`src/rtl/alu_pkg.sv`:
```
`default_nettype none
// ---------------------------------------------------------------------------
// alu_pkg : ALU operation encoding shared by the control decoder and exec unit
// Rev 1.0
// ---------------------------------------------------------------------------
package alu_pkg;

  localparam int ALU_OP_W = 4;

  typedef enum logic [ALU_OP_W-1:0] {
    ADD   = 4'd0,
    SUB   = 4'd1,
    SLL   = 4'd2,
    SLT   = 4'd3,
    SLTU  = 4'd4,
    XOR   = 4'd5,
    SRL   = 4'd6,
    SRA   = 4'd7,
    OR    = 4'd8,
    AND   = 4'd9,
    LUI   = 4'd10,
    AUIPC = 4'd11
  } alu_op_t;

  typedef enum logic [1:0] {
    ST_IDLE  = 2'd0,
    ST_SHIFT = 2'd1,
    ST_DONE  = 2'd2
  } exec_state_t;

  function automatic logic is_shift_op(input logic [ALU_OP_W-1:0] op);
    return (op == SLL) || (op == SRL) || (op == SRA);
  endfunction

endpackage
`default_nettype wire

```
`src/rtl/alu_exec_unit_if.sv`:
```
`default_nettype none
// ---------------------------------------------------------------------------
// alu_exec_unit_if : operand-in / result-out handshake bundle of the exec ALU
// Rev 1.0
// ---------------------------------------------------------------------------
interface alu_exec_unit_if #(
  parameter int WIDTH = 32
);
  logic             in_valid;
  logic             in_ready;
  logic [3:0]       alu_op;
  logic [WIDTH-1:0] op_a;
  logic [WIDTH-1:0] op_b;
  logic             out_valid;
  logic             out_ready;
  logic [WIDTH-1:0] result;
  logic             zero;

  modport master (
    output in_valid, alu_op, op_a, op_b, out_ready,
    input  in_ready, out_valid, result, zero
  );

  modport slave (
    input  in_valid, alu_op, op_a, op_b, out_ready,
    output in_ready, out_valid, result, zero
  );
endinterface
`default_nettype wire

```
`src/rtl/alu_shift_unit.sv`:
```
`default_nettype none
// ---------------------------------------------------------------------------
// alu_shift_unit : serial one-bit-per-cycle shifter with down-counter
// Rev 1.0
// ---------------------------------------------------------------------------
module alu_shift_unit #(
  parameter int WIDTH   = 32,
  parameter int SHAMT_W = $clog2(WIDTH)
) (
  input  wire logic               clk,
  input  wire logic               rst,
  input  wire logic               start,
  input  wire logic               left,
  input  wire logic               arith,
  input  wire logic [WIDTH-1:0]   data_in,
  input  wire logic [SHAMT_W-1:0] shamt,
  output logic                    done,
  output logic [WIDTH-1:0]        data_next
);

  logic [WIDTH-1:0]   r_data;
  logic [SHAMT_W-1:0] r_count;
  logic               r_left;
  logic               r_fill;

  // data_next is the value after the shift happening on the coming edge, so
  // the owner can register the final value in the same edge the count hits 0.
  always_comb begin
    data_next = r_left ? {r_data[WIDTH-2:0], 1'b0} : {r_fill, r_data[WIDTH-1:1]};
    done      = (r_count == SHAMT_W'(1));
  end

  always_ff @(posedge clk) begin
    if (rst) begin
      r_data  <= '0;
      r_count <= '0;
      r_left  <= 1'b0;
      r_fill  <= 1'b0;
    end else if (start) begin
      r_data  <= data_in;
      r_count <= shamt;
      r_left  <= left;
      r_fill  <= arith & data_in[WIDTH-1];
    end else if (r_count != '0) begin
      r_data  <= data_next;
      r_count <= r_count - SHAMT_W'(1);
    end
  end

endmodule
`default_nettype wire

```
`src/rtl/alu_exec_unit.sv`:
```
`default_nettype none
// ---------------------------------------------------------------------------
// alu_exec_unit : execute-stage ALU, single-cycle ops plus serial shifts
// Rev 1.0
// ---------------------------------------------------------------------------
module alu_exec_unit
  import alu_pkg::*;
#(
  parameter int WIDTH   = 32,
  parameter int SHAMT_W = $clog2(WIDTH)
) (
  input  wire logic      clk,
  input  wire logic      rst,
  alu_exec_unit_if.slave bus
);

  exec_state_t        r_state;
  exec_state_t        w_state_next;
  alu_op_t            w_op;
  logic [SHAMT_W-1:0] w_shamt;
  logic               w_is_shift;
  logic               w_accept;
  logic               w_shift_start;
  logic               w_shift_done;
  logic [WIDTH-1:0]   w_shift_next;
  logic [WIDTH-1:0]   w_single;
  logic [WIDTH-1:0]   r_result;
  logic               r_zero;

  always_comb begin
    w_op          = alu_op_t'(bus.alu_op);
    w_shamt       = bus.op_b[SHAMT_W-1:0];
    w_is_shift    = is_shift_op(bus.alu_op);
    w_accept      = bus.in_valid && bus.in_ready;
    w_shift_start = w_accept && w_is_shift && (w_shamt != '0);
  end

  // State register
  always_ff @(posedge clk) begin
    if (rst) r_state <= ST_IDLE;
    else     r_state <= w_state_next;
  end

  // Next-state logic
  always_comb begin
    w_state_next = r_state;
    case (r_state)
      ST_IDLE, ST_DONE: begin
        if (w_accept)
          w_state_next = w_shift_start ? ST_SHIFT : ST_DONE;
        else if (r_state == ST_DONE && bus.out_ready)
          w_state_next = ST_IDLE;
      end
      ST_SHIFT: if (w_shift_done) w_state_next = ST_DONE;
      default:  w_state_next = ST_IDLE;
    endcase
  end

  // Outputs
  always_comb begin
    bus.in_ready  = (r_state == ST_IDLE) || (r_state == ST_DONE && bus.out_ready);
    bus.out_valid = (r_state == ST_DONE);
    bus.result    = r_result;
    bus.zero      = r_zero;
  end

  // Shift ops with shamt 0 fall through here and return op_a.
  always_comb begin
    w_single = '0;
    case (w_op)
      ADD, AUIPC:    w_single = bus.op_a + bus.op_b;
      SUB:           w_single = bus.op_a - bus.op_b;
      SLT:           w_single = {{(WIDTH-1){1'b0}}, $signed(bus.op_a) < $signed(bus.op_b)};
      SLTU:          w_single = {{(WIDTH-1){1'b0}}, bus.op_a < bus.op_b};
      XOR:           w_single = bus.op_a ^ bus.op_b;
      OR:            w_single = bus.op_a | bus.op_b;
      AND:           w_single = bus.op_a & bus.op_b;
      LUI:           w_single = bus.op_b;
      SLL, SRL, SRA: w_single = bus.op_a;
      default:       w_single = '0;
    endcase
  end

  alu_shift_unit #(
    .WIDTH   (WIDTH),
    .SHAMT_W (SHAMT_W)
  ) u_shift (
    .clk       (clk),
    .rst       (rst),
    .start     (w_shift_start),
    .left      (w_op == SLL),
    .arith     (w_op == SRA),
    .data_in   (bus.op_a),
    .shamt     (w_shamt),
    .done      (w_shift_done),
    .data_next (w_shift_next)
  );

  always_ff @(posedge clk) begin
    if (rst) begin
      r_result <= '0;
      r_zero   <= 1'b0;
    end else if (w_accept && !w_shift_start) begin
      r_result <= w_single;
      r_zero   <= (w_single == '0);
    end else if (r_state == ST_SHIFT && w_shift_done) begin
      r_result <= w_shift_next;
      r_zero   <= (w_shift_next == '0);
    end
  end

endmodule
`default_nettype wire

```
`src/flat_wrapper.sv`:
```
// flat-port wrapper written by rule: the top's interface ports become plain ports
module alu_exec_unit_flat import alu_pkg::*;
#(
  parameter int WIDTH   = 32,
  parameter int SHAMT_W = $clog2(WIDTH)
)
  (clk, rst, bus_in_valid, bus_alu_op, bus_op_a, bus_op_b, bus_out_ready, bus_in_ready, bus_out_valid, bus_result, bus_zero);
  alu_exec_unit_if #(.WIDTH(WIDTH)) bus_i ();
  input  wire logic clk;
  input  wire logic rst;
  input wire logic [$bits(bus_i.in_valid)-1:0] bus_in_valid;
  input wire logic [$bits(bus_i.alu_op)-1:0] bus_alu_op;
  input wire logic [$bits(bus_i.op_a)-1:0] bus_op_a;
  input wire logic [$bits(bus_i.op_b)-1:0] bus_op_b;
  input wire logic [$bits(bus_i.out_ready)-1:0] bus_out_ready;
  output wire logic [$bits(bus_i.in_ready)-1:0] bus_in_ready;
  output wire logic [$bits(bus_i.out_valid)-1:0] bus_out_valid;
  output wire logic [$bits(bus_i.result)-1:0] bus_result;
  output wire logic [$bits(bus_i.zero)-1:0] bus_zero;
  assign bus_i.in_valid = bus_in_valid;
  assign bus_i.alu_op = bus_alu_op;
  assign bus_i.op_a = bus_op_a;
  assign bus_i.op_b = bus_op_b;
  assign bus_i.out_ready = bus_out_ready;
  assign bus_in_ready = bus_i.in_ready;
  assign bus_out_valid = bus_i.out_valid;
  assign bus_result = bus_i.result;
  assign bus_zero = bus_i.zero;
  alu_exec_unit #(.WIDTH(WIDTH), .SHAMT_W(SHAMT_W)) u_core (.clk(clk), .rst(rst), .bus(bus_i));
endmodule
```
`config.mk`:
```
export PLATFORM = ihp-sg13g2
export DESIGN_NAME = alu_exec_unit_flat
export DESIGN_NICKNAME = d
export VERILOG_FILES = /design/src/rtl/alu_pkg.sv /design/src/rtl/alu_exec_unit_if.sv /design/src/rtl/alu_shift_unit.sv /design/src/rtl/alu_exec_unit.sv /design/src/flat_wrapper.sv
export SDC_FILE = /design/constraint.sdc
export NUM_CORES = 1
export LEC_CHECK = 0
export BUFFER_PORTS_ARGS = -buffer_cell sg13g2_buf_2
export CAP_MARGIN = 10
export CORE_MARGIN = 20
export CORE_UTILIZATION = 49
export DETAILED_ROUTE_END_ITERATION = 7
export HOLD_SLACK_MARGIN = 0.05
export PLACE_DENSITY = 0.68
export SETUP_SLACK_MARGIN = 0.05
export SYNTH_ARGS = -nofsm -noshare
export SYNTH_HDL_FRONTEND = slang
export SYNTH_SLANG_ARGS = --single-unit
```
`constraint.sdc`:
```
create_clock -name clk -period 2.6 [get_ports clk]
set_input_delay 0.26 -clock clk [delete_from_list [all_inputs] [get_ports clk]]
set_output_delay 0.26 -clock clk [all_outputs]
set_load 0.01 [all_outputs]
```
==> flow_summary.yaml, run 1 <==
setup_path:
  timing.critical_path.buf_inv: 3
  critPathRequiredTime_ns: 2.76
  critPathTopFamily: "simple AND/OR/NAND/NOR gates"
  cp.arrival_ns: 2.77
  cp.depth: 17
  startpoint: "bus_op_b[1]"
  crit_path_cell_trace: "buf_2 -> a221oi_1 -> nor3_2 -> nor4_2 -> nor4_2 -> buf_2 -> or3_1 -> buf_1 -> a221oi_1 -> o21ai_1 -> nor4_1 -> nand4_1 -> nor4_2 -> nand4_1 -> nor4_2 -> nand4_1 -> o21ai_1"
  rr_worst_depth: 14
  cp-start-kind: "input port"
  critPathMaxFanout: 5
  worstReg2RegStart: "u_core.u_shift.r_count[3]"
  cp-end-kind: "flop"
  cpPeakStageDelay_ns: 0.23
  worst_path_max_delay_cell: "nor4_2"
  crit_type: "input port to flop"
  cpMostUsedCell: "nor4_2"
timing:
  slew_headroom: 0.879
  drv_fanout: 1
  hold_ws_ns: 0.149
  worstMarginPinSlew_ns: 0.304
  period_share: 1.01
  maxSlewViolCount: 0
  rsz0062_at_grt: "true"
  fmax_mhz: 383
  setup_viol: 1
  finalWorstSetupSlack_ns: -0.0138
  post-route-min-period_ns: 2.61
  hold_violations: 0
  fin_setup_tns_ns: -0.0138
  skew_ns: 0.00605
power:
  p_sw_uw: 2140
  sequentialPowerShare: 0.349
  power.share.clock: 0.215
  vdd_drop_max_mv: 11.3
  p_int_uw: 3970
  p_comb_frac: 0.436
  power.share.switching: 0.350
  power_uw: 6110
  power.density_nw_per_um2: 257
  p_leak_uw: 0.999
hold_path:
  hold_depth: 2
  worstHoldStart: "rst"
  min_path_type: "input port to flop"
cells_and_area:
  final_cell_mix: "buf_1 (408), nor2_1 (245), a21oi_1 (188)"
  nets: 2256
  fin_cells: 2188
  syn_to_final_growth_pct: 22.6
  diodes: 0
  drive_gt1_frac: 0.106
  final_common_cell: "buf_1"
synth:
  synth_ff_type: "dfrbpq_1"
  synth_seq_cells: 74
  synthXorXnorAreaFrac: 0.0329
  synth-compound-area-share: 0.246
  syn_avg_cell_area_um2: 11.3
  syn_inst: 1717
  synth.cell_area_um2: 19400
  yosysWarnings: 1
  synth.area.mux_share: 0.0589
  synth_seq_area_share: 0.187
  synth_comb_area_leader: "simple AND/OR/NAND/NOR gates"
  yosysUniqueCellTypes: 38
  synthSimpleGateAreaFrac: 0.361
drt:
  vias: 14100
  vias_per_cell: 6.44
  wl_um: 58700
  drc: 0
  antenna_left: 0
  drt-pass1-iter-count: 5
  drtIter0Drc: 1219
  detail_route.wl_per_cell_um: 26.8
floorplan:
  rows: 51
  die-area_um2: 57100
  dieWidth_um: 239
  nWellTaps: 0
  start_util: 0.506
  pin_count: 107
  die_h_um: 239
  design.core.area_um2: 38300
cts:
  clk_pin_slew_worst_paths_ns: 0.03
  clock_latency_ns: 0.29
  h-tree-depth: 4
  numCtsBuffers: 17
  cts.path.max_buffers: 2
  cts_tree: "done"
  clock_sinks: 74
  cts_root_buf: "buf_8"
  holdBufCountCts: 0
grt:
  grt_pass1_wl_um: 88600
  grt_max_degree: 17
  grt_use_total: 0.131
  overflow: 0
  grt_pass1_vias: 13300
  antenna_found_initial: 0
run:
  cap_violations: 0
status:
  status: "finished, violations left"
  violations: "max-fanout violations, negative setup slack"
placed_design:
  placed_cells: 2134
  pre_cts_ws_ns: -0.452
  io_buffer_count: 106
  dp_hpwl_um: 48700
  gp_congestion: 0.540
## power groups by stage
stage,clock [uW],combinational (uW),sequential [uW]
finish,1310,2660,2130
floorplan,0,1810,2080
global placement,0,2470,2130
CTS,1330,2550,2130
detailed placement,0,2520,2140
global route,1380,2940,2150
## registers in the layout, indices dropped and copies added (netlist names)
name / count
u_core.bus.zero: 1
u_core.u_shift.r_left: 1
u_core.r_state: 2
u_core.bus.result: 32
u_core.u_shift.r_count: 5
u_core.u_shift.r_fill: 1
u_core.u_shift.r_data: 32
## repair_timing
action | in CTS | in global routing
resized for setup | 3 | 41
endpoints found under the setup margin | 1 | 7
setup buffers | 2 | 30
pin swaps | 5 | 58
hold endpoints to repair | 0 | 0
## synthesized netlist by cell type (all sizes together), types with 50 or more instances
library cell / instances / share of area
a21oi: 190 / 0.089
a221oi: 50 / 0.037
a22oi: 50 / 0.028
buf: 213 / 0.10
dfrbpq: 74 / 0.19
mux2: 63 / 0.059
nand2: 122 / 0.046
nand2b: 69 / 0.032
nor2: 250 / 0.094
nor3: 100 / 0.048
o21ai: 146 / 0.068
## area by class of cell
class	count	area [um2]
Clock buffer	17	749
Clock inverter	6	32.7
Fill cell	2289	14500
Inverter	47	256
Multi-Input combinational cell	1382	13700
Sequential cell	74	3630
Tie cell	74	537
Timing Repair Buffer	588	4880
## layer usage
metal	track usage	routed length (um)	up-vias
Metal4	0.00604	4600	19
Metal1	-	-	6899
Metal5	0	117	-
Metal2	0.305	26500	6416
Metal3	0.222	27500	762
## worst reg2reg max path, stage delays in order, from the launching register on
cell,delay (ns)
dfrbpq_1,0.21
nor3_2,0.16
nand3b_1,0.17
nor2b_1,0.11
nor2_1,0.08
a21oi_1,0.12
and4_1,0.20
nand4_1,0.15
nor3_2,0.12
nand4_1,0.20
nor4_2,0.17
nand4_1,0.18
nor4_2,0.13
nand4_1,0.14
o21ai_1,0.13
## worst paths after layout
path	end	slack, ns
setup / recovery	u_core.bus.zero	-0.01
hold / removal	u_core.u_shift.r_fill	0.15
setup reg to reg	u_core.bus.zero	0.18
hold reg to reg	u_core.u_shift.r_fill	0.30
## logic make-up (layout without fill, tap and decap cells)
| kind of cell | count (synthesis) | count (layout) |
|---|---|---|
| AO/OA/AOI/OAI | 472 | 472 |
| XOR/XNOR | 44 | 44 |
| buffers and inverters | 260 | 658 |
| flip-flops | 74 | 74 |
| multiplexers | 63 | 63 |
| other | 1 | 74 |
| AND/OR/NAND/NOR | 803 | 803 |
## per-stage QoR
stage,instance area [um2],util
after floorplan,19900,-
after global placement,22500,0.586
after detailed placement,22500,0.586
after CTS,23300,0.608
after global routing,23800,0.621
final,23800,0.621
(Power assumes the default switching activity.)
==> inputs of run 2 (changes only) <==
CELL_PAD_IN_SITES_DETAIL_PLACEMENT = 1   (was not set)
CELL_PAD_IN_SITES_GLOBAL_PLACEMENT = 1   (was not set)
CORE_UTILIZATION = 43   (was 49)
PLACE_DENSITY = 0.78   (was 0.68)
==> flow_summary.yaml, run 2 (synthesized netlist as in run 1, its figures left out) <==
setup_path:
  critPathRequiredTime_ns: 2.77
  cp-start-kind: "input port"
  crit_type: "input port to flop"
  critPathMaxFanout: 6
  cp-end-kind: "flop"
  cp.arrival_ns: 2.83
timing:
  hold_violations: 0
  drv_fanout: 1
  finalWorstSetupSlack_ns: -0.0571
  skew_ns: 0.00620
  post-route-min-period_ns: 2.66
  fin_setup_tns_ns: -0.105
  period_share: 1.02
  maxSlewViolCount: 0
  setup_viol: 2
  fmax_mhz: 376
  slew_headroom: 0.857
  worstMarginPinSlew_ns: 0.358
  rsz0062_at_grt: "true"
cts:
  cts.path.max_buffers: 2
  holdBufCountCts: 0
  cts_tree: "done"
  clk_pin_slew_worst_paths_ns: 0.03
  cts_root_buf: "buf_8"
  clock_latency_ns: 0.30
  numCtsBuffers: 17
  h-tree-depth: 4
  clock_sinks: 74
drt:
  antenna_left: 0
  detail_route.wl_per_cell_um: 31.5
  vias: 14800
  vias_per_cell: 6.70
  drtIter0Drc: 1173
  drc: 0
  wl_um: 69500
  drt-pass1-iter-count: 5
status:
  status: "finished, violations left"
  violations: "max-fanout violations, negative setup slack"
power:
  power_uw: 6390
  vdd_drop_max_mv: 6.90
  power.density_nw_per_um2: 267
  p_leak_uw: 1.11
cells_and_area:
  final_common_cell: "buf_1"
  diodes: 0
  seq_area_um2: 3630
  nets: 2277
  syn_to_final_growth_pct: 23.5
  fill_cells: 3543
  drive_gt1_frac: 0.114
  final_cell_mix: "buf_1 (421), nor2_1 (246), a21oi_1 (183)"
  multi_input_area_um2: 13800
floorplan:
  rows: 55
  nWellTaps: 0
  pin_count: 107
  die-area_um2: 63700
  dieWidth_um: 252
  design.core.area_um2: 44100
  start_util: 0.440
  die_h_um: 252
placed_design:
  gp_congestion: 0.519
  io_buffer_count: 106
  dp_hpwl_um: 55200
  pre_cts_ws_ns: -0.425
grt:
  grt_pass1_wl_um: 102000
  grt_pass1_vias: 14200
  grt_max_degree: 17
  grt_use_total: 0.136
  antenna_found_initial: 0
  overflow: 0
hold_path:
  min_path_type: "input port to flop"
run:
  cap_violations: 0
==> run 2: worst paths after layout <==
kind	slack (ns)	cells after the start	end	start
max	-0.06	16	u_core.bus.zero	bus_op_a[0]
min	0.18	3	u_core.u_shift.r_data[28]	bus_op_a[28]
max reg2reg	0.09	16	u_core.bus.zero	u_core.r_state[1]
min reg2reg	0.31	2	u_core.bus.result[3]	u_core.bus.result[3]
==> run 2: layer usage <==
metal	global-route usage	routed length (um)
Metal3	0.214	30300
Metal2	0.338	33800
Metal5	0	45
Metal4	0.00400	5410
==> run 2: timing repair <==
action / in CTS / in global routing
setup endpoints to repair: 3 / 6
gates resized for setup: 2 / 58
setup buffers: 5 / 52
pin swaps: 6 / 66
==> run 2: where the power goes <==
part	switching (uW)	internal, uW
registers	172	1970
clock network	414	927
logic	1810	1090
==> run 2: layout make-up <==
| cell class | instances | area share |
|---|---|---|
| Inverter | 47 | 0.0107 |
| Timing Repair Buffer | 609 | 0.208 |
| Clock inverter | 6 | 0.00136 |
| Clock buffer | 17 | 0.0313 |
| Sequential cell | 74 | 0.151 |
| Multi-Input combinational cell | 1382 | 0.575 |
| Tie cell | 74 | 0.0224 |
==> run 2: worst max-delay path, stage by stage <==
cell	delay [ns]
buf_4	0.07
nand2b_2	0.13
a221oi_1	0.22
a21o_1	0.23
buf_2	0.12
a22oi_1	0.08
nor3_1	0.24
nor4_1	0.12
or3_1	0.20
nor4_2	0.17
nand4_1	0.24
nor4_2	0.19
nand4_1	0.16
nor4_2	0.15
nand4_1	0.15
o21ai_1	0.11
==> run 2: through the flow <==
step | hold slack (ns) | cells | utilization | area (um2)
2_1_floorplan | 0.279 | 1790 | - | 19900
3_3_place_gp | 0.295 | 2130 | 0.508 | 22400
3_5_place_dp | 0.297 | 2130 | 0.508 | 22400
4_1_cts | 0.165 | 2158 | 0.527 | 23300
5_1_grt | 0.160 | 2209 | 0.543 | 24000
6_report | 0.183 | 2209 | 0.543 | 24000
